This run uses the ASAP7 PDK with modified .lib files. The gates' delay, capacitance and power values were changed, so the results differ from those of the original ASAP7. The other PDK files (.lef, .gds, wire RC) are unchanged.

<file path="src/rtl/fp13_pkg.sv">
// Shared constants and operand layout for the 13-bit floating-point multiplier.
package fp13_pkg;

    localparam int unsigned EXP_W      = 4;
    localparam int unsigned MAN_W      = 8;
    localparam int unsigned BIAS       = 7;
    localparam int unsigned FP_W       = 13;
    localparam logic [11:0] FP_MAX_MAG = 12'hFFF;

    typedef struct packed {
        logic             sign;
        logic [EXP_W-1:0] exp;
        logic [MAN_W-1:0] frac;
    } fp13_t;

endpackage

</file>
<file path="src/rtl/fp13_mul_comb.sv">
// Combinational sign/exponent/mantissa/normalise/saturate logic for the fp13 product.
// Optional flag outputs are present when FP13_MUL_FLAGS_EN is defined.
module fp13_mul_comb
    import fp13_pkg::*;
#(
    parameter int unsigned EXP_W = fp13_pkg::EXP_W,
    parameter int unsigned MAN_W = fp13_pkg::MAN_W,
    parameter int unsigned BIAS  = fp13_pkg::BIAS
) (
    input  logic [EXP_W+MAN_W:0] op_a,
    input  logic [EXP_W+MAN_W:0] op_b,
`ifdef FP13_MUL_FLAGS_EN
    output logic                 overflow,
    output logic                 underflow,
`endif
    output logic [EXP_W+MAN_W:0] product
);

    localparam int unsigned EW   = EXP_W + 3;
    localparam int unsigned MW   = MAN_W + 1;
    localparam int unsigned PW   = 2 * MW;
    localparam int unsigned MSB  = EXP_W + MAN_W;

    fp13_t a;
    fp13_t b;

    logic [MW-1:0]        mant_a;
    logic [MW-1:0]        mant_b;
    logic [PW-1:0]        prod;
    logic                 norm;
    logic [MAN_W-1:0]     frac;
    logic                 sign;
    logic signed [EW-1:0] exp_sum;
    logic                 zero_op;
    logic                 unf;
    logic                 ovf;

    assign a = op_a;
    assign b = op_b;

    assign sign   = a.sign ^ b.sign;
    assign mant_a = {1'b1, a.frac};
    assign mant_b = {1'b1, b.frac};
    assign prod   = mant_a * mant_b;

    // Product of two [1,2) mantissas lies in [1,4); the top bit selects the shift.
    assign norm = prod[PW-1];
    assign frac = norm ? MAN_W'(prod >> MW) : MAN_W'(prod >> MAN_W);

    assign exp_sum = $signed(EW'(a.exp)) + $signed(EW'(b.exp))
                   - $signed(EW'(BIAS)) + $signed(EW'(norm));

    assign zero_op = (a.exp == '0) || (b.exp == '0);
    assign unf     = !zero_op && (exp_sum < $signed(EW'(1)));
    assign ovf     = !zero_op && (exp_sum > $signed(EW'((1 << EXP_W) - 1)));

    always_comb begin
        product = '0;
        if (ovf) begin
            product      = '1;
            product[MSB] = sign;
        end else if (!zero_op && !unf) begin
            product = {sign, exp_sum[EXP_W-1:0], frac};
        end
    end

`ifdef FP13_MUL_FLAGS_EN
    assign overflow  = ovf;
    assign underflow = unf;
`endif

endmodule

</file>
<file path="src/rtl/fp13_multiplier.sv">
// Registered 13-bit floating-point multiplier, one cycle of latency.
// Define FP13_MUL_FLAGS_EN to add registered o_overflow / o_underflow outputs.
module fp13_multiplier
    import fp13_pkg::*;
#(
    parameter int unsigned EXP_W = fp13_pkg::EXP_W,
    parameter int unsigned MAN_W = fp13_pkg::MAN_W,
    parameter int unsigned BIAS  = fp13_pkg::BIAS
) (
    input  logic                 clock,
    input  logic                 i_reset,
    input  logic [EXP_W+MAN_W:0] i_flotante_1,
    input  logic [EXP_W+MAN_W:0] i_flotante_2,
`ifdef FP13_MUL_FLAGS_EN
    output logic                 o_overflow,
    output logic                 o_underflow,
`endif
    output logic [EXP_W+MAN_W:0] o_mutiplicado
);

    logic [EXP_W+MAN_W:0] product;
`ifdef FP13_MUL_FLAGS_EN
    logic overflow;
    logic underflow;
`endif

    fp13_mul_comb #(
        .EXP_W (EXP_W),
        .MAN_W (MAN_W),
        .BIAS  (BIAS)
    ) u_comb (
        .op_a      (i_flotante_1),
        .op_b      (i_flotante_2),
`ifdef FP13_MUL_FLAGS_EN
        .overflow  (overflow),
        .underflow (underflow),
`endif
        .product   (product)
    );

    always_ff @(posedge clock) begin
        if (i_reset) begin
            o_mutiplicado <= '0;
        end else begin
            o_mutiplicado <= product;
        end
    end

`ifdef FP13_MUL_FLAGS_EN
    always_ff @(posedge clock) begin
        if (i_reset) begin
            o_overflow  <= 1'b0;
            o_underflow <= 1'b0;
        end else begin
            o_overflow  <= overflow;
            o_underflow <= underflow;
        end
    end
`endif

endmodule

</file>
<file path="config.mk">
export PLATFORM = asap7
export DESIGN_NAME = fp13_multiplier
export DESIGN_NICKNAME = d
export VERILOG_FILES = /design/src/rtl/fp13_pkg.sv /design/src/rtl/fp13_mul_comb.sv /design/src/rtl/fp13_multiplier.sv
export SDC_FILE = /design/constraint.sdc
export NUM_CORES = 1
export LEC_CHECK = 0
export ABC_AREA = 1
export BUFFER_PORTS_ARGS = -buffer_cell BUFx4_ASAP7_75t_R
export CELL_PAD_IN_SITES_DETAIL_PLACEMENT = 1
export CELL_PAD_IN_SITES_GLOBAL_PLACEMENT = 2
export CORE_ASPECT_RATIO = 0.6
export CORE_MARGIN = 2
export CORE_UTILIZATION = 38
export CORNER = TC
export DETAILED_ROUTE_END_ITERATION = 16
export GPL_TIMING_DRIVEN = 0
export PLACE_DENSITY_LB_ADDON = 0.1
export SYNTH_ARGS = -nofsm -noshare
export SYNTH_HDL_FRONTEND = slang
export SYNTH_SLANG_ARGS = --single-unit
export TC_NLDM_LIB_FILES = /design/modified/asap7sc7p5t_AO_RVT_TT_nldm_211120.lib /design/modified/asap7sc7p5t_INVBUF_RVT_TT_nldm_220122.lib /design/modified/asap7sc7p5t_OA_RVT_TT_nldm_211120.lib /design/modified/asap7sc7p5t_SIMPLE_RVT_TT_nldm_211120.lib /design/modified/asap7sc7p5t_SEQ_RVT_TT_nldm_220123.lib
</file>
<file path="constraint.sdc">
# times in ps, capacitances in fF
create_clock -name clock -period 800 [get_ports clock]
set_input_delay 40 -clock clock [delete_from_list [all_inputs] [get_ports clock]]
set_output_delay 40 -clock clock [all_outputs]
set_load 2 [all_outputs]
</file>
<file path="asap7_excerpts/config.mk">
# Some lines of asap7/config.mk
# The design's config.mk overrides what is set with ?=.
export DONT_USE_CELLS          = *x1p*_ASAP7* *xp*_ASAP7*
export DONT_USE_CELLS          += SDF* ICG*
export PLACE_DENSITY ?= 0.60
export MIN_ROUTING_LAYER       ?= M2
export MIN_CLK_ROUTING_LAYER   ?= M4
export MAX_ROUTING_LAYER       ?= M7
</file>
<file path="asap7_excerpts/tech.lef">
# Some lines of asap7/lef/asap7_tech_1x_201209.lef
LAYER M1
  TYPE ROUTING ;
  DIRECTION VERTICAL ;
  PITCH 0.036 ;
  WIDTH 0.018 ;
END M1
LAYER M2
  TYPE ROUTING ;
  DIRECTION HORIZONTAL ;
  WIDTH 0.018 ;
  PITCH 0.045 0.036 ;
END M2
LAYER M3
  TYPE ROUTING ;
  DIRECTION VERTICAL ;
  PITCH 0.036 ;
  WIDTH 0.018 ;
END M3
LAYER M4
  TYPE ROUTING ;
  DIRECTION HORIZONTAL ;
  PITCH 0.048 ;
  WIDTH 0.024 ;
END M4
LAYER M5
  TYPE ROUTING ;
  DIRECTION VERTICAL ;
  PITCH 0.048 ;
  WIDTH 0.024 ;
END M5
LAYER M6
  TYPE ROUTING ;
  DIRECTION HORIZONTAL ;
  PITCH 0.064 ;
  WIDTH 0.032 ;
END M6
LAYER M7
  TYPE ROUTING ;
  DIRECTION VERTICAL ;
  PITCH 0.064 ;
  WIDTH 0.032 ;
  TYPE ROUTING ;
  DIRECTION VERTICAL ;
END M7
# Some lines of asap7/lef/asap7sc7p5t_28_R_1x_220121a.lef
SITE asap7sc7p5t
  CLASS CORE ;
  SIZE 0.054 BY 0.270 ;
END asap7sc7p5t
</file>
<file path="asap7_excerpts/setRC.tcl">
# Some lines of asap7/setRC.tcl
# kohm/um and fF/um, for estimates until the routed wires are extracted.
set_layer_rc -layer M2 -resistance 4.62311E-02 -capacitance 1.84542E-01
set_layer_rc -layer M3 -resistance 3.63251E-02 -capacitance 1.53955E-01
set_layer_rc -layer M4 -resistance 2.03083E-02 -capacitance 1.89434E-01
set_layer_rc -layer M5 -resistance 1.93005E-02 -capacitance 1.71593E-01
set_layer_rc -layer M6 -resistance 1.18619E-02 -capacitance 1.76146E-01
set_layer_rc -layer M7 -resistance 1.25311E-02 -capacitance 1.47030E-01
set_wire_rc -signal -resistance 3.23151E-02 -capacitance 1.73323E-01
set_wire_rc -clock -resistance 5.13971E-02 -capacitance 1.44549E-01
</file>
<file path="asap7_excerpts/modified/cells.lib">
/* modified .lib: these are not the original PDK's values */
/* An excerpt, not the whole library; the values are the modified ones that the flow read. Cells:
   for some kinds of gate, the type with the most instances after synthesis of the first run. It
   also covers part of the worst setup path after layout of the first run. Delay tables are given
   for some arcs of that path, cut to the rows and columns near its slews and loads. Where several
   tables fit an arc's edges, the slowest sets its delay; tables that set no delay on this path are
   left out. The other tables are samples, cut to their first index points. Units and nominal
   conditions, the same in each file, are given once. Other cells, attributes and tables are
   omitted. */
/* /design/modified/asap7sc7p5t_AO_RVT_TT_nldm_211120.lib (modified) */
library (asap7sc7p5t_AO_RVT_TT_nldm_211120) {
  delay_model : table_lookup;
  capacitive_load_unit (1,ff);
  leakage_power_unit : "1pW";
  time_unit : "1ps";
  voltage_unit : "1V";
  nom_voltage : 0.7;
  lu_table_template (delay_template_7x7_x1) {
    variable_1 : input_net_transition;
    variable_2 : total_output_net_capacitance;
  }
  power_lut_template (power_template_7x7_x1) {
    variable_1 : input_transition_time;
    variable_2 : total_output_net_capacitance;
  }
  cell (AOI21x1_ASAP7_75t_R) {
    area : 0.11664;
    leakage_power () {
      value : 185.36;
    }
    pin (Y) {
      direction : output;
      function : "(!A1 * !B) + (!A2 * !B)";
      timing () {
        related_pin : "B";
        timing_sense : negative_unate;
        timing_type : combinational;
        when : "(A1 * !A2)";
        cell_rise (delay_template_7x7_x1) {
          index_1 ("10, 20");
          index_2 ("0.72, 1.44, 2.88");
          values ( \
            "9.1682, 11.4662, 15.9212", \
            "11.6069, 13.98, 18.384" \
          );
        }
      }
      internal_power () {
        related_pin : "B";
        when : "(!A1 * !A2)";
        rise_power (power_template_7x7_x1) {
          index_1 ("5, 10");
          index_2 ("0.36, 0.72, 1.44");
          values ( \
            "0.497168, 0.504904, 0.514343", \
            "0.485908, 0.495529, 0.504234" \
          );
        }
      }
    }
    pin (A1) {
      direction : input;
      capacitance : 0.934517;
      rise_capacitance : 0.923017;
      fall_capacitance : 0.934517;
    }
    pin (A2) {
      direction : input;
      capacitance : 0.809163;
      rise_capacitance : 0.809163;
      fall_capacitance : 0.808471;
    }
    pin (B) {
      direction : input;
      capacitance : 0.952871;
      rise_capacitance : 0.952871;
      fall_capacitance : 0.951216;
    }
  }
}
/* /design/modified/asap7sc7p5t_INVBUF_RVT_TT_nldm_220122.lib (modified) */
library (asap7sc7p5t_INVBUF_RVT_TT_nldm_211120) {
  lu_table_template (delay_template_7x7_x1) {
    variable_1 : input_net_transition;
    variable_2 : total_output_net_capacitance;
  }
  power_lut_template (power_template_7x7_x1) {
    variable_1 : input_transition_time;
    variable_2 : total_output_net_capacitance;
  }
  cell (BUFx12f_ASAP7_75t_R) {
    area : 0.26244;
    pin (Y) {
      direction : output;
      function : "A";
      timing () {
        related_pin : "A";
        timing_sense : positive_unate;
        timing_type : combinational;
        cell_fall (delay_template_7x7_x1) {
          index_1 ("20, 40");
          index_2 ("11.52, 23.04");
          values ( \
            "25.8992, 30.1431", \
            "32.4269, 36.7881" \
          );
        }
      }
    }
    pin (A) {
      direction : input;
      capacitance : 2.06173;
      rise_capacitance : 2.06173;
      fall_capacitance : 2.06044;
    }
  }
  cell (BUFx2_ASAP7_75t_R) {
    area : 0.0729;
    leakage_power () {
      value : 306.958;
    }
    pin (Y) {
      direction : output;
      function : "A";
    }
    pin (A) {
      direction : input;
      capacitance : 0.470166;
      rise_capacitance : 0.470166;
      fall_capacitance : 0.470122;
    }
  }
  cell (INVx1_ASAP7_75t_R) {
    area : 0.04374;
    leakage_power () {
      value : 89.5279;
    }
    pin (Y) {
      direction : output;
      function : "!A";
      timing () {
        related_pin : "A";
        timing_sense : negative_unate;
        timing_type : combinational;
        cell_rise (delay_template_7x7_x1) {
          index_1 ("10, 20, 40, 80");
          index_2 ("1.44, 2.88");
          values ( \
            "10.1058, 15.0622", \
            "13.2837, 18.4132", \
            "18.0078, 24.5654", \
            "24.4673, 33.7044" \
          );
        }
      }
      internal_power () {
        related_pin : "A";
        rise_power (power_template_7x7_x1) {
          index_1 ("5, 10");
          index_2 ("0.72, 1.44");
          values ( \
            "0.205463, 0.210839", \
            "0.196441, 0.201512" \
          );
        }
      }
    }
    pin (A) {
      direction : input;
      capacitance : 0.77491;
      rise_capacitance : 0.77491;
      fall_capacitance : 0.774559;
    }
  }
}
/* /design/modified/asap7sc7p5t_OA_RVT_TT_nldm_211120.lib (modified) */
library (asap7sc7p5t_OA_RVT_TT_nldm_211120) {
  lu_table_template (delay_template_7x7_x1) {
    variable_1 : input_net_transition;
    variable_2 : total_output_net_capacitance;
  }
  cell (OA211x2_ASAP7_75t_R) {
    area : 0.11664;
    pin (Y) {
      direction : output;
      function : "(A1 * B * C) + (A2 * B * C)";
      timing () {
        related_pin : "A1";
        timing_sense : positive_unate;
        timing_type : combinational;
        cell_fall (delay_template_7x7_x1) {
          index_1 ("20, 40, 80");
          index_2 ("1.44, 2.88");
          values ( \
            "29.6069, 32.9272", \
            "33.7797, 37.0569", \
            "40.6531, 44.1172" \
          );
        }
      }
    }
    pin (A1) {
      direction : input;
      capacitance : 0.556425;
      rise_capacitance : 0.55076;
      fall_capacitance : 0.556425;
    }
    pin (A2) {
      direction : input;
      capacitance : 0.589275;
      rise_capacitance : 0.588982;
      fall_capacitance : 0.589275;
    }
    pin (B) {
      direction : input;
      capacitance : 0.448946;
      rise_capacitance : 0.448946;
      fall_capacitance : 0.441806;
    }
    pin (C) {
      direction : input;
      capacitance : 0.461078;
      rise_capacitance : 0.461078;
      fall_capacitance : 0.451276;
    }
  }
  cell (OAI21x1_ASAP7_75t_R) {
    area : 0.11664;
    leakage_power () {
      value : 303.984;
    }
    pin (Y) {
      direction : output;
      function : "(!A1 * !A2) + (!B)";
    }
    pin (A1) {
      direction : input;
      capacitance : 1.26814;
      rise_capacitance : 1.26814;
      fall_capacitance : 1.25064;
    }
    pin (A2) {
      direction : input;
      capacitance : 1.08585;
      rise_capacitance : 1.08585;
      fall_capacitance : 1.08576;
    }
    pin (B) {
      direction : input;
      capacitance : 1.42579;
      rise_capacitance : 1.42335;
      fall_capacitance : 1.42579;
    }
  }
}
/* /design/modified/asap7sc7p5t_SIMPLE_RVT_TT_nldm_211120.lib (modified) */
library (asap7sc7p5t_SIMPLE_RVT_TT_nldm_211120) {
  lu_table_template (delay_template_7x7_x1) {
    variable_1 : input_net_transition;
    variable_2 : total_output_net_capacitance;
  }
  power_lut_template (power_template_7x7_x1) {
    variable_1 : input_transition_time;
    variable_2 : total_output_net_capacitance;
  }
  cell (AND2x2_ASAP7_75t_R) {
    area : 0.08748;
    leakage_power () {
      value : 245.649;
    }
    pin (Y) {
      direction : output;
      function : "(A * B)";
      timing () {
        related_pin : "B";
        timing_sense : positive_unate;
        timing_type : combinational;
        cell_fall (delay_template_7x7_x1) {
          index_1 ("20, 40, 80");
          index_2 ("1.44, 2.88, 5.76");
          values ( \
            "22.4227, 25.2668, 30.1516", \
            "28.366, 31.3088, 36.1785", \
            "36.7371, 39.8722, 45.0231" \
          );
        }
      }
    }
    pin (A) {
      direction : input;
      capacitance : 0.473659;
      rise_capacitance : 0.473659;
      fall_capacitance : 0.460701;
    }
    pin (B) {
      direction : input;
      capacitance : 0.515796;
      rise_capacitance : 0.515504;
      fall_capacitance : 0.515796;
    }
  }
  cell (FAx1_ASAP7_75t_R) {
    area : 0.20412;
    leakage_power () {
      value : 583.52;
    }
    pin (CON) {
      direction : output;
      function : "(!A * !B) + (!A * !CI) + (!B * !CI)";
      internal_power () {
        related_pin : "CI";
        when : "(!A * B)";
        rise_power (power_template_7x7_x1) {
          index_1 ("5, 10, 20");
          index_2 ("0.72, 1.44, 2.88");
          values ( \
            "0.421318, 0.422954, 0.424504", \
            "0.418338, 0.419778, 0.421684", \
            "0.409244, 0.413612, 0.416314" \
          );
        }
      }
    }
    pin (SN) {
      direction : output;
      function : "(A * B * !CI) + (A * !B * CI) + (!A * B * CI) + (!A * !B * !CI)";
      timing () {
        related_pin : "CI";
        timing_sense : non_unate;
        timing_type : combinational;
        cell_fall (delay_template_7x7_x1) {
          index_1 ("10, 20, 40");
          index_2 ("0.72, 1.44, 2.88");
          values ( \
            "33.4593, 45.5998, 69.5231", \
            "36.0089, 48.1342, 72.3792", \
            "41.6283, 53.641, 77.8552" \
          );
        }
      }
    }
    pin (A) {
      direction : input;
      capacitance : 2.26543;
      rise_capacitance : 2.26088;
      fall_capacitance : 2.26543;
    }
    pin (B) {
      direction : input;
      capacitance : 2.47592;
      rise_capacitance : 2.47487;
      fall_capacitance : 2.47592;
    }
    pin (CI) {
      direction : input;
      capacitance : 1.85313;
      rise_capacitance : 1.85045;
      fall_capacitance : 1.85313;
    }
  }
  cell (NAND2x1_ASAP7_75t_R) {
    area : 0.08748;
    leakage_power () {
      value : 256.372;
    }
    pin (Y) {
      direction : output;
      function : "(!A) + (!B)";
      timing () {
        related_pin : "B";
        timing_sense : negative_unate;
        timing_type : combinational;
        cell_fall (delay_template_7x7_x1) {
          index_1 ("20, 40, 80");
          index_2 ("0.72, 1.44");
          values ( \
            "9.09206, 11.6668", \
            "11.4843, 15.0403", \
            "14.2232, 19.0352" \
          );
        }
      }
    }
    pin (A) {
      direction : input;
      capacitance : 0.990183;
      rise_capacitance : 0.990183;
      fall_capacitance : 0.953971;
    }
    pin (B) {
      direction : input;
      capacitance : 0.990331;
      rise_capacitance : 0.988843;
      fall_capacitance : 0.990331;
    }
  }
  cell (NOR2x1_ASAP7_75t_R) {
    area : 0.08748;
    leakage_power () {
      value : 205.157;
    }
    pin (Y) {
      direction : output;
      function : "(!A * !B)";
      timing () {
        related_pin : "B";
        timing_sense : negative_unate;
        timing_type : combinational;
        cell_fall (delay_template_7x7_x1) {
          index_1 ("20, 40, 80");
          index_2 ("0.72, 1.44, 2.88");
          values ( \
            "9.11204, 11.5706, 15.4963", \
            "11.9171, 15.268, 20.4394", \
            "15.747, 20.2492, 27.3814" \
          );
        }
      }
    }
    pin (A) {
      direction : input;
      capacitance : 1.20163;
      rise_capacitance : 1.15649;
      fall_capacitance : 1.20163;
    }
    pin (B) {
      direction : input;
      capacitance : 1.22062;
      rise_capacitance : 1.22062;
      fall_capacitance : 1.21765;
    }
  }
  cell (OR4x1_ASAP7_75t_R) {
    area : 0.10206;
    leakage_power () {
      value : 153.671;
    }
    pin (Y) {
      direction : output;
      function : "(A) + (B) + (C) + (D)";
      timing () {
        related_pin : "A";
        timing_sense : positive_unate;
        timing_type : combinational;
        cell_rise (delay_template_7x7_x1) {
          index_1 ("5, 10");
          index_2 ("0.72, 1.44, 2.88");
          values ( \
            "14.7112, 18.0528, 24.3999", \
            "16.5586, 19.8844, 26.2374" \
          );
        }
      }
    }
    pin (A) {
      direction : input;
      capacitance : 0.566366;
      rise_capacitance : 0.566366;
      fall_capacitance : 0.562873;
    }
    pin (B) {
      direction : input;
      capacitance : 0.524262;
      rise_capacitance : 0.51402;
      fall_capacitance : 0.524262;
    }
    pin (C) {
      direction : input;
      capacitance : 0.520388;
      rise_capacitance : 0.510178;
      fall_capacitance : 0.520388;
    }
    pin (D) {
      direction : input;
      capacitance : 0.53887;
      rise_capacitance : 0.527052;
      fall_capacitance : 0.53887;
    }
  }
  cell (XOR2x2_ASAP7_75t_R) {
    area : 0.16038;
    leakage_power () {
      value : 342.192;
    }
    pin (Y) {
      direction : output;
      function : "(A * !B) + (!A * B)";
      timing () {
        related_pin : "A";
        timing_sense : positive_unate;
        timing_type : combinational;
        when : "!B";
        cell_rise (delay_template_7x7_x1) {
          index_1 ("5, 10");
          index_2 ("1.44, 2.88, 5.76");
          values ( \
            "22.3974, 26.1959, 32.7059", \
            "23.5703, 27.3662, 33.8761" \
          );
        }
      }
    }
    pin (A) {
      direction : input;
      capacitance : 1.13263;
      rise_capacitance : 1.03215;
      fall_capacitance : 1.13263;
    }
    pin (B) {
      direction : input;
      capacitance : 1.1956;
      rise_capacitance : 1.1956;
      fall_capacitance : 1.18613;
    }
  }
}
/* /design/modified/asap7sc7p5t_SEQ_RVT_TT_nldm_220123.lib (modified) */
library (asap7sc7p5t_SEQ_RVT_TT_nldm_220123) {
  lu_table_template (delay_template_7x7) {
    variable_1 : input_net_transition;
    variable_2 : total_output_net_capacitance;
  }
  cell (DFFHQNx1_ASAP7_75t_R) {
    area : 0.2916;
    leakage_power () {
      value : 365.282;
    }
    pin (QN) {
      direction : output;
      function : "IQN";
      timing () {
        related_pin : "CLK";
        timing_sense : non_unate;
        timing_type : rising_edge;
        cell_rise (delay_template_7x7) {
          index_1 ("5, 10, 20");
          index_2 ("0.72, 1.44, 2.88");
          values ( \
            "64.2333, 70.9091, 81.782", \
            "66.5975, 73.2809, 84.1561", \
            "71.0614, 77.7467, 88.6206" \
          );
        }
      }
    }
    pin (CLK) {
      direction : input;
      capacitance : 0.441504;
      rise_capacitance : 0.441254;
      fall_capacitance : 0.441504;
    }
    pin (D) {
      direction : input;
      capacitance : 0.519704;
      rise_capacitance : 0.519704;
      fall_capacitance : 0.516807;
    }
    ff (IQN,IQNN) {
      clocked_on : "CLK";
      next_state : "!D";
    }
  }
}
</file>
(results with the modified .lib)
# After elaboration in Yosys (flattened, before gate mapping)
# Cells that the tools add are included.
dict set report classes {
  n_addsub 3
  multipliers 1
  order_cmp 2
  n_mux 3
  bitwise 1
  reduce_logical 8
}
# operator n
set op_table {}
lappend op_table {{two-way mux 13 bit} 2}
lappend op_table {{multiplier 9 x 9 -> 18 bit} 1}
lappend op_table {{zero test 4 bit} 2}
lappend op_table {{two-way mux 8 bit} 1}
lappend op_table {{adder 7 x 2 -> 7 bit} 1}
lappend op_table {{> comparator 7 x 5 -> 1 bit, second input constant} 1}
lappend op_table {{less-than comparator 7 x 2 -> 1 bit, second input constant} 1}
lappend op_table {{subtractor 7 x 4 -> 7 bit, second input constant} 1}
lappend op_table {{adder 4 x 4 -> 5 bit} 1}
lappend op_table {{logical AND 1 bit} 3}
lappend op_table {{zero test 1 bit} 2}
lappend op_table {{logical OR 1 bit} 1}
lappend op_table {{XOR 1 bit} 1}
dict set report word_totals {
  reg_bits 13
  inputBits 28
  out_inout_bits 13
  word_cells 19
}

# Longest topological paths before layout
# Gate-level depths: netlist of the first run.
dict set report logic_depth {
  ltp_word 9
  ltp_mapped 28
  ltp_nobuf 26
}

# By module
# Synthesis of the first run repeated with hierarchy kept, for this count alone.
dict set report unflattened {
  cells_unflattened 548
  area_unflattened_um2 58.684
}
# module n_inst cells_each area_each_um2 seq_area_each_um2
set by_module_without_submodules {}
lappend by_module_without_submodules {fp13_mul_comb 1 494 51.628 0.000}
lappend by_module_without_submodules {fp13_multiplier 1 54 7.057 3.791}

# Worst setup path before layout of the first run
# OpenSTA, ideal clock, no wires.
dict set report synth_timing {
  path_kind {input to register}
  from {input port i_flotante_2[2]}
  to {register o_mutiplicado[0]}
  setup_time_ps 27.6
  arrival_time_ps 633.0
  required_time_ps 772.4
  path_slack_ps 139.5
  path_stages 26
  n_path_buf 3
  cell_sequence {BUFx2 > AND2x2 > FAx1 > INVx1 > FAx1 > INVx1 > AND3x1 > FAx1 > AOI21x1 > INVx1 > AO31x2 > OAI21x1 > FAx1 > OA211x2 > AOI21x1 > NAND2x1 > AOI21x1 > AOI21x1 > OAI21x1 > AOI21x1 > BUFx12f > NOR2x2 > OAI21x1 > OAI21x1 > BUFx12f > AOI21x1}
}
dict set report synth_between {
  elab_chain_cells 8
}
# element line_no
set synth_rtl {}
lappend synth_rtl {{from (decl)} fp13_multiplier.sv:13} ;# input logic [EXP_W+MAN_W:0] i_flotante_2,
lappend synth_rtl {{multiplier 9 x 9 -> 18 bit (*)} fp13_mul_comb.sv:44} ;# assign prod = mant_a * mant_b;
lappend synth_rtl {{adder 7 x 2 -> 7 bit} fp13_mul_comb.sv:51} ;# - $signed(EW'(BIAS)) + $signed(EW'(norm));
lappend synth_rtl {{less-than comparator 7 x 2 -> 1 bit} fp13_mul_comb.sv:54} ;# assign unf = !zero_op && (exp_sum < $signed(EW'(1)));
lappend synth_rtl {{logical AND 1 bit} fp13_mul_comb.sv:54}
lappend synth_rtl {{zero test 1 bit} fp13_mul_comb.sv:62} ;# end else if (!zero_op && !unf) begin
lappend synth_rtl {{logical AND 1 bit} fp13_mul_comb.sv:62}
lappend synth_rtl {{two-way mux 13 bit} fp13_mul_comb.sv:62}
lappend synth_rtl {{two-way mux 13 bit (*)} fp13_mul_comb.sv:59} ;# if (ovf) begin
lappend synth_rtl {{to (signal assigned)} fp13_multiplier.sv:45} ;# o_mutiplicado <= product;
lappend synth_rtl {{to (decl)} fp13_multiplier.sv:18} ;# output logic [EXP_W+MAN_W:0] o_mutiplicado
# Every way passes the cells marked *; elsewhere a longest branch is shown, timed or not.
# A chain may end at the register's enable or synchronous reset.

# Worst setup path in the final report of the first run
dict set report layout_timing {
  from {input port i_flotante_1[1]}
  to {register o_mutiplicado[10]}
}
dict set report layout_between {
  elab_chain_cells 8
}
# element line_no
set layout_rtl {}
lappend layout_rtl {{from (decl)} fp13_multiplier.sv:12} ;# input logic [EXP_W+MAN_W:0] i_flotante_1,
lappend layout_rtl {{multiplier 9 x 9 -> 18 bit (*)} fp13_mul_comb.sv:44}
lappend layout_rtl {{adder 7 x 2 -> 7 bit (*)} fp13_mul_comb.sv:51}
lappend layout_rtl {{less-than comparator 7 x 2 -> 1 bit} fp13_mul_comb.sv:54}
lappend layout_rtl {{logical AND 1 bit} fp13_mul_comb.sv:54}
lappend layout_rtl {{zero test 1 bit} fp13_mul_comb.sv:62}
lappend layout_rtl {{logical AND 1 bit} fp13_mul_comb.sv:62}
lappend layout_rtl {{two-way mux 13 bit} fp13_mul_comb.sv:62}
lappend layout_rtl {{two-way mux 13 bit (*)} fp13_mul_comb.sv:59}
# Marked as above.

# Use of the excerpt's cells after synthesis of the first run
# lib_cell n area_um2
set synth_cell_usage {}
lappend synth_cell_usage {INVx1 116 5.074}
lappend synth_cell_usage {AOI21x1 57 6.648}
lappend synth_cell_usage {NAND2x1 54 4.724}
lappend synth_cell_usage {FAx1 45 9.185}
lappend synth_cell_usage {AND2x2 40 3.499}
lappend synth_cell_usage {NOR2x1 38 3.324}
lappend synth_cell_usage {OAI21x1 35 4.082}
lappend synth_cell_usage {XOR2x2 18 2.887}
lappend synth_cell_usage {BUFx2 14 1.021}
lappend synth_cell_usage {DFFHQNx1 13 3.791}
lappend synth_cell_usage {BUFx12f 3 0.787}
lappend synth_cell_usage {OR4x1 3 0.306}
lappend synth_cell_usage {OA211x2 1 0.117}
lappend synth_cell_usage {{other types (21)} 52 6.240}
lappend synth_cell_usage {{all cells} 489 51.686}

# Worst setup path after layout of the first run, arc by arc
# With extracted wires. A load is pins plus wire; the timer also models wire resistance, so a delay can differ from the table's value at that load.
dict set report layout_launch {
  path_kind {input to register}
  input_arrival_ps 40.0
}
# lib_cell pins edge_in_out input_wire_delay_ps input_slew_ps fanout output_load_fF arc_delay_ps
set layout_arcs {}
lappend layout_arcs {BUFx4 A->Y fall->fall 0.0 0.1 3 2.24 25.7}
lappend layout_arcs {BUFx2 A->Y fall->fall 0.2 12.9 10 10.95 40.6}
lappend layout_arcs {AND2x2 B->Y fall->fall 1.6 47.4 3 1.74 30.5}
lappend layout_arcs {INVx1 A->Y fall->rise 0.0 11.1 1 2.51 14.1}
lappend layout_arcs {FAx1 B->SN rise->fall 0.1 22.1 1 2.60 67.4}
lappend layout_arcs {FAx1 B->SN fall->fall 0.3 70.5 1 1.42 61.3}
lappend layout_arcs {INVx1 A->Y fall->rise 0.3 42.3 1 1.96 20.7}
lappend layout_arcs {FAx1 CI->SN rise->fall 0.2 24.7 1 0.89 40.0}
lappend layout_arcs {INVx1 A->Y fall->rise 0.1 27.7 1 1.87 16.8}
lappend layout_arcs {FAx1 CI->SN rise->fall 0.1 20.5 3 2.81 70.6}
lappend layout_arcs {INVx1 A->Y fall->rise 0.3 75.7 1 2.55 30.6}
lappend layout_arcs {FAx1 B->CON rise->fall 0.2 36.1 2 2.20 30.2}
lappend layout_arcs {OA211x2 A1->Y fall->fall 0.2 37.6 1 1.23 32.8}
lappend layout_arcs {AOI21x1 B->Y fall->rise 0.1 12.3 2 2.17 14.2}
lappend layout_arcs {NAND2x1 B->Y rise->fall 0.1 30.8 1 1.05 11.7}
lappend layout_arcs {AOI21x1 A2->Y fall->rise 0.2 13.5 2 2.16 14.2}
lappend layout_arcs {AOI21x1 A2->Y rise->fall 0.2 20.3 1 1.38 10.3}
lappend layout_arcs {OAI21x1 A1->Y fall->rise 0.1 12.6 3 2.66 17.1}
lappend layout_arcs {AOI21x1 A2->Y rise->fall 0.2 26.4 4 4.92 19.1}
lappend layout_arcs {AOI21x1 A2->Y fall->rise 1.0 30.1 3 3.81 22.5}
lappend layout_arcs {NOR2x1 B->Y rise->fall 0.3 32.8 1 1.34 13.4}
lappend layout_arcs {NOR2x1 B->Y fall->rise 0.1 19.5 2 2.42 15.2}
lappend layout_arcs {OAI21x1 A2->Y rise->fall 0.2 21.3 4 6.13 22.8}
lappend layout_arcs {BUFx12f A->Y fall->fall 0.5 37.6 10 11.97 30.7}
lappend layout_arcs {AOI21x1 B->Y fall->rise 1.6 16.3 1 0.95 11.4}
dict set report layout_path_end {
  arrival_time_ps 732.2
  required_time_ps 836.6
  path_slack_ps 104.3
}

(results with the modified .lib)
==> flow_metrics.py, run 1 <==
metrics = {
    "outcome": {
        "status": "complete, no violations",
    },
    "global_route": {
        "grt_pass1_wl_um": 1770,
        "overflow": 0,
        "grtUsageTotal_pct": 5.25,
        "grt_max_degree": 11,
        "grt_pass1_vias": 3691,
    },
    "layout": {
        "seq_area_sq_um": 3.79,
        "nets": 601,
        "multi_input_area_sq_um": 40.3,
        "fin_area_sq_um": 57.4,
        "top_regs": "o_mutiplicado x13",
        "fin_cells": 591,
        "syn_to_final_growth_pct": 11.0,
        "layout-drive-gt1-share_pct": 26.8,
        "n_fill_cell": 922,
        "top_register": "o_mutiplicado",
        "largest_reg_flops": 13,
        "antenna_cells": 0,
    },
    "drt": {
        "drc": 0,
        "ant_nets": 0,
        "wl_m3_um": 420,
        "drtPass1Iterations": 3,
        "detailroute.via_count": 3580,
        "totalWireLength_um": 1010,
        "route.m4.wl_um": 62,
        "drt_iter0_drc": 87,
        "routedWlPerCell_um": 1.71,
        "avgViaCountPerCell": 6.06,
        "wl_m2_um": 497,
    },
    "critical_path": {
        "slowest_delay_ps": 71,
        "crit_path_frequent_cell": "AOI21x1",
        "path_max_fanout": 10,
        "cp.required_ps": 837,
        "crit_type": "input port to flip-flop",
        "cp-end-kind": "flip-flop",
        "startpoint": "i_flotante_1[1]",
        "cp_data_arrival_time_ps": 732,
        "slowest_stage": "FAx1",
        "crit_path_start_kind": "input port",
    },
    "placed_design": {
        "place_inst": 587,
        "pre_cts_ws_ps": 27.9,
        "gp_congestion": 0.555,
        "dp_hpwl_um": 954,
        "place_area_sq_um": 57.0,
        "io_buffers": 34,
    },
    "timing": {
        "worst_slack_ps": 104,
        "worst_pin_slew_ps": 101,
        "max_freq_ghz": 1.44,
        "maxSlewViolCount": 0,
        "setup_viol": 0,
        "hold_violations": 0,
        "fin_crit_ps": 696,
        "finalSetupTns_ps": 0,
        "rsz0062_at_grt": "no",
        "min_period_over_period_pct": 87.0,
        "maxSlewHeadroom_pct": 68.6,
    },
    "synth": {
        "synth_area_leader_cell": "FAx1",
        "syn_avg_cell_area_sq_um": 0.106,
        "ys_seq_area_share_pct": 7.33,
        "synth_area_leaders": "FAx1, AOI21x1, INVx1",
        "synth_commonest_cells": "INVx1, AOI21x1, NAND2x1",
        "syn_area_sq_um": 51.7,
        "ys_types": 34,
        "synthArstFlopShare_pct": 0,
        "ys_warn_count": 1,
        "synth_top_area_share_pct": 17.8,
        "ys_ff_latch": 13,
        "synth_nets": 562,
        "syn_inst": 489,
        "yosysMostFrequentCell": "INVx1",
        "synth_ff_type": "DFFHQNx1",
    },
    "floorplanning": {
        "die_w_um": 19.1,
        "fp-row-count": 32,
        "io_pins": 41,
        "start_util_pct": 40.0,
        "dieArea_sq_um": 248,
        "coreArea_sq_um": 129,
        "die_h_um": 13.0,
    },
    "clock_tree": {
        "clock-sinks": 13,
        "cts_tree": "built",
        "clockBufferDepth": 2,
        "clkTransAtPathRegs_ps": 18,
        "htreeDepth": 1,
        "cts-resized-gates": 0,
        "cts_buffers": 3,
        "hold_buffers": 0,
        "cts_setup_buffers": 0,
        "cts-root-buf": "BUFx4",
    },
    "hold_path": {
        "hold_path_startpoint": "i_flotante_2[12]",
        "min_path_type": "input port to flip-flop",
    },
    "power_and_ir_drop": {
        "p_int_w": 0.000269,
        "p_clk_share_pct": 3.8,
        "p_comb_share_pct": 88.2,
        "p_leak_nw": 82.2,
        "p_sw_share_pct": 41.3,
        "power.net_switching_w": 0.000189,
        "ir_drop_mv": 3.09,
        "power_frac_seq_pct": 8.0,
        "power.density_nw_per_um2": 7980,
    },
    "run": {
        "maxCapViolCount": 0,
    },
}
cell type report:
type                       instances  area share (%)
inverter                         119            9.17
clock inverter                     1           0.102
clock buffer                       3           0.534
buffer                            22            4.07
sequential                        13            6.61
multi-input combinational        335            70.2
tap                               64            3.25
timing repair buffer              34            6.05
worst paths after layout:
| kind | to | slack, ps | cells after the start |
|---|---|---|---|
| min | o_mutiplicado[12]$_SDFF_PP0_ | 22 | 3 |
| max | o_mutiplicado[10]$_SDFF_PP0_ | 104 | 25 |
power groups by stage:
stage | Sequential, W | Clock, W | Combinational (W)
5_1_grt | 0.0000366 | 0.0000182 | 0.000424
2_1_floorplan | 0.0000372 | 0 | 0.000363
6_report | 0.0000364 | 0.0000174 | 0.000404
3_3_place_gp | 0.0000373 | 0 | 0.000403
3_5_place_dp | 0.0000374 | 0 | 0.000408
4_1_cts | 0.0000364 | 0.0000177 | 0.000408
routing by layer:
metal / global-route usage, % / vias to the layer above / part of all wire [%]
M7: 0 / - / 0
M6: 0 / 0 / 0
M5: 1.02 / 0 / 3.0
M4: 0.949 / 24 / 6.1
M3: 9.27 / 125 / 42
M2: 14.1 / 1984 / 49
M1: - / 1447 / -
worst max-delay path: cells and delay by family:
| kind | cells | cell delay, ps |
|---|---|---|
| AND/OR/NAND/NOR | 4 | 71 |
| AO/OA/AOI/OAI | 9 | 164 |
| buffers and inverters | 7 | 179 |
| adder cells (fa/ha/maj) | 5 | 269 |
per-stage QoR:
stage	total power, W	util, %	hold WS (ps)
final	0.000458	44.4	21.8
after global routing	0.000479	44.4	20.6
after CTS	0.000463	44.4	20.9
after detailed placement	0.000446	44.1	80.8
after global placement	0.000441	44.1	80.8
after floorplan	0.000400	-	55.3
cell families (layout without fill, tap and decap cells):
group | count (synthesis) | in the layout | synth area share, %
AO/OA/AOI/OAI | 114 | 114 | 25.5
XOR/XNOR | 27 | 27 | 8.41
adder cells (fa/ha/maj) | 46 | 46 | 18.0
buffers and inverters | 141 | 179 | 14.7
flip-flops | 13 | 13 | 7.33
AND/OR/NAND/NOR | 148 | 148 | 26.0
cells in the final DEF (no fill, tap or decap), drive strengths merged, types with 8 or more instances in the layout:
cell type,Yosys,layout
AND2,40,40
AO21,12,12
AOI21,57,57
BUF,22,59
DFFHQN,13,13
FA,45,45
INV,119,120
NAND2,55,55
NOR2,41,41
OAI21,35,35
XNOR2,8,8
XOR2,19,19
Note: power is estimated with default switching activity, not from simulation.
==> run 2: changes to the inputs <==
--- a/config.mk
+++ b/config.mk
@@ -5,7 +5,6 @@
 export SDC_FILE = /design/constraint.sdc
 export NUM_CORES = 1
 export LEC_CHECK = 0
-export ABC_AREA = 1
 export BUFFER_PORTS_ARGS = -buffer_cell BUFx4_ASAP7_75t_R
 export CELL_PAD_IN_SITES_DETAIL_PLACEMENT = 1
 export CELL_PAD_IN_SITES_GLOBAL_PLACEMENT = 2
(results with the modified .lib)
==> flow_metrics.py, run 2 <==
metrics = {
    "outcome": {
        "status": "complete, no violations",
    },
    "layout": {
        "n_fill_cell": 823,
        "nets": 540,
        "largest_reg_flops": 13,
        "top_register": "o_mutiplicado",
        "layout_commonest_cell": "INVx1",
        "final_cell_mix": "INVx1, FAx1, AND2x2, NAND2x1, BUFx4",
        "final_util_pct": 44.3,
        "layout-drive-gt1-share_pct": 43.8,
        "antenna_cells": 0,
        "syn_to_final_growth_pct": 11.5,
        "top_regs": "o_mutiplicado x13",
    },
    "placed_design": {
        "gp_congestion": 0.538,
        "io_buffers": 30,
        "dp_hpwl_um": 910,
    },
    "synth": {
        "synth_nets": 504,
        "ys_types": 36,
        "synth_top_area_share_pct": 19.1,
        "syn_area_sq_um": 48.2,
        "synthArstFlopShare_pct": 0,
        "synth_area_leaders": "FAx1, XNOR2x2, DFFHQNx1",
        "syn_inst": 431,
        "synth_commonest_cells": "INVx1, FAx1, AND2x2",
        "ys_ff_latch": 13,
        "synth_compound_area_share_pct": 16.1,
        "syn_avg_cell_area_sq_um": 0.112,
        "synth_xor_area_share_pct": 14.7,
        "ys_seq_area_share_pct": 7.87,
        "synth_comb_area_leader": "simple AND/OR/NAND/NOR gates",
        "ys_warn_count": 1,
        "synth_fa_ha_area_share_pct": 22.6,
        "synth_ff_type": "DFFHQNx1",
        "synth_area_leader_cell": "FAx1",
        "synth-simple-area-share_pct": 26.9,
        "yosysMostFrequentCell": "INVx1",
    },
    "floorplanning": {
        "coreArea_sq_um": 121,
        "start_util_pct": 39.8,
        "die_h_um": 12.7,
        "io_pins": 41,
        "fp-row-count": 31,
        "dieArea_sq_um": 236,
        "die_w_um": 18.5,
    },
    "critical_path": {
        "cp.required_ps": 848,
        "path_max_fanout": 10,
        "crit_path_frequent_cell": "FAx1",
        "path_cells": "BUFx4 -> BUFx2 -> NAND2x1 -> FAx1 -> FAx1 -> INVx1 -> FAx1 -> INVx1 -> FAx1 -> AO21x1 -> OR4x1 -> OAI22x1 -> FAx1 -> MAJx2 -> OA21x2 -> MAJx2 -> OR4x1 -> AO211x2 -> OA211x2 -> OA21x2 -> AND2x4 -> OR4x1 -> AND3x2",
        "cp-end-kind": "flip-flop",
        "crit_type": "input port to flip-flop",
        "slowest_stage": "FAx1",
        "startpoint": "i_flotante_1[7]",
        "crit_path_start_kind": "input port",
        "cp_data_arrival_time_ps": 817,
        "slowest_delay_ps": 70,
    },
    "run": {
        "maxCapViolCount": 0,
    },
    "drt": {
        "route.m4.wl_um": 81,
        "routedWlPerCell_um": 1.92,
        "avgViaCountPerCell": 6.45,
        "drtPass1Iterations": 2,
        "ant_nets": 0,
        "wl_m2_um": 507,
        "drc": 0,
        "drt_iter0_drc": 50,
        "wl_m3_um": 395,
        "detailroute.via_count": 3406,
        "totalWireLength_um": 1020,
    },
    "timing": {
        "fin_crit_ps": 769,
        "max_freq_ghz": 1.30,
        "whs_ps": 31.4,
        "maxSlewViolCount": 0,
        "rsz0062_at_grt": "no",
        "maxSlewHeadroom_pct": 59.5,
        "hold_violations": 0,
        "setup_viol": 0,
        "worst_pin_slew_ps": 130,
        "min_period_over_period_pct": 96.2,
    },
    "global_route": {
        "grt_pass1_wl_um": 1670,
        "grtUsageTotal_pct": 5.30,
        "overflow": 0,
        "grt_pass1_vias": 3279,
        "grt_max_degree": 11,
    },
    "power_and_ir_drop": {
        "p_comb_share_pct": 88.8,
        "p_sw_share_pct": 36.4,
        "p_int_w": 0.000312,
        "power_frac_seq_pct": 7.5,
        "p_leak_nw": 79.4,
        "ir_drop_mv": 2.58,
        "power.net_switching_w": 0.000179,
        "power.density_nw_per_um2": 9150,
        "p_clk_share_pct": 3.7,
    },
    "clock_tree": {
        "cts_tree": "built",
        "cts_buffers": 3,
        "cts-root-buf": "BUFx4",
        "cts-resized-gates": 0,
        "clkTransAtPathRegs_ps": 17,
        "htreeDepth": 1,
        "clock-sinks": 13,
        "clockBufferDepth": 2,
    },
    "hold_path": {
        "min_path_type": "input port to flip-flop",
        "hold_path_startpoint": "i_flotante_1[12]",
    },
}
-- run 2: critical path: cells and delay by family --
family	cells	cell delay (ps)
AO/OA/AOI/OAI	6	160
adder cells (fa/ha/maj)	7	299
AND/OR/NAND/NOR	6	205
buffers and inverters	4	108
-- run 2: repair_timing --
item                                    CTS  global route
setup buffers                             1             0
endpoints found under the setup margin   12             0
hold buffers                              0             0
-- run 2: worst paths after layout --
| path | to | slack [ps] | cells past startpoint |
|---|---|---|---|
| setup / recovery | o_mutiplicado[10]$_SDFF_PP0_ | 31 | 23 |
| hold / removal | o_mutiplicado[12]$_SDFF_PP0_ | 31 | 3 |
-- run 2: cell type report --
| class | instances | area (sq um) | area share (%) |
|---|---|---|---|
| Tap cell | 62 | 1.81 | 3.37 |
| Clock buffer | 4 | 0.379 | 0.706 |
| Timing Repair Buffer | 31 | 3.15 | 5.87 |
| Multi-Input combinational cell | 309 | 38.7 | 72.1 |
| Inverter | 83 | 3.63 | 6.76 |
| Buffer | 26 | 2.25 | 4.18 |
| Sequential cell | 13 | 3.79 | 7.06 |
-- run 2: cells by family after synthesis --
kind of cell	count (synthesis)
flops	13
compound gates	65
buf+inv	109
xor+xnor	44
simple gates	142
fa+ha+maj	58
-- run 2: power groups by stage --
stage	clock network, W	logic, W	registers [W]
final	0.0000182	0.000436	0.0000367
after global routing	0.0000192	0.000454	0.0000369
after CTS	0.0000185	0.000438	0.0000367
after detailed placement	0	0.000435	0.0000376
after global placement	0	0.000433	0.0000376
after floorplan	0	0.000391	0.0000374
-- run 2: per-layer routing --
metal  up-vias  global-route usage, %  part of all wire, %
M7           -                      0                    0
M3         141                   8.46                   39
M4          24                   1.12                  8.0
M1        1315                      -                    -
M5           0                   1.30                  3.1
M6           0                      0                    0
M2        1926                   15.1                   50
-- run 2: metrics by stage --
step | cells | cell area, sq um | total power (W) | setup slack [ps] | TNS (ps)
6_report | 528 | 53.7 | 0.000491 | 30.7 | 0
5_1_grt | 528 | 53.7 | 0.000510 | 0.502 | 0
4_1_cts | 528 | 53.7 | 0.000494 | 30.0 | 0
3_5_place_dp | 523 | 53.2 | 0.000473 | -89.6 | -994
3_3_place_gp | 523 | 53.2 | 0.000471 | -83.1 | -906
2_1_floorplan | 431 | 48.3 | 0.000428 | 3.87 | 0
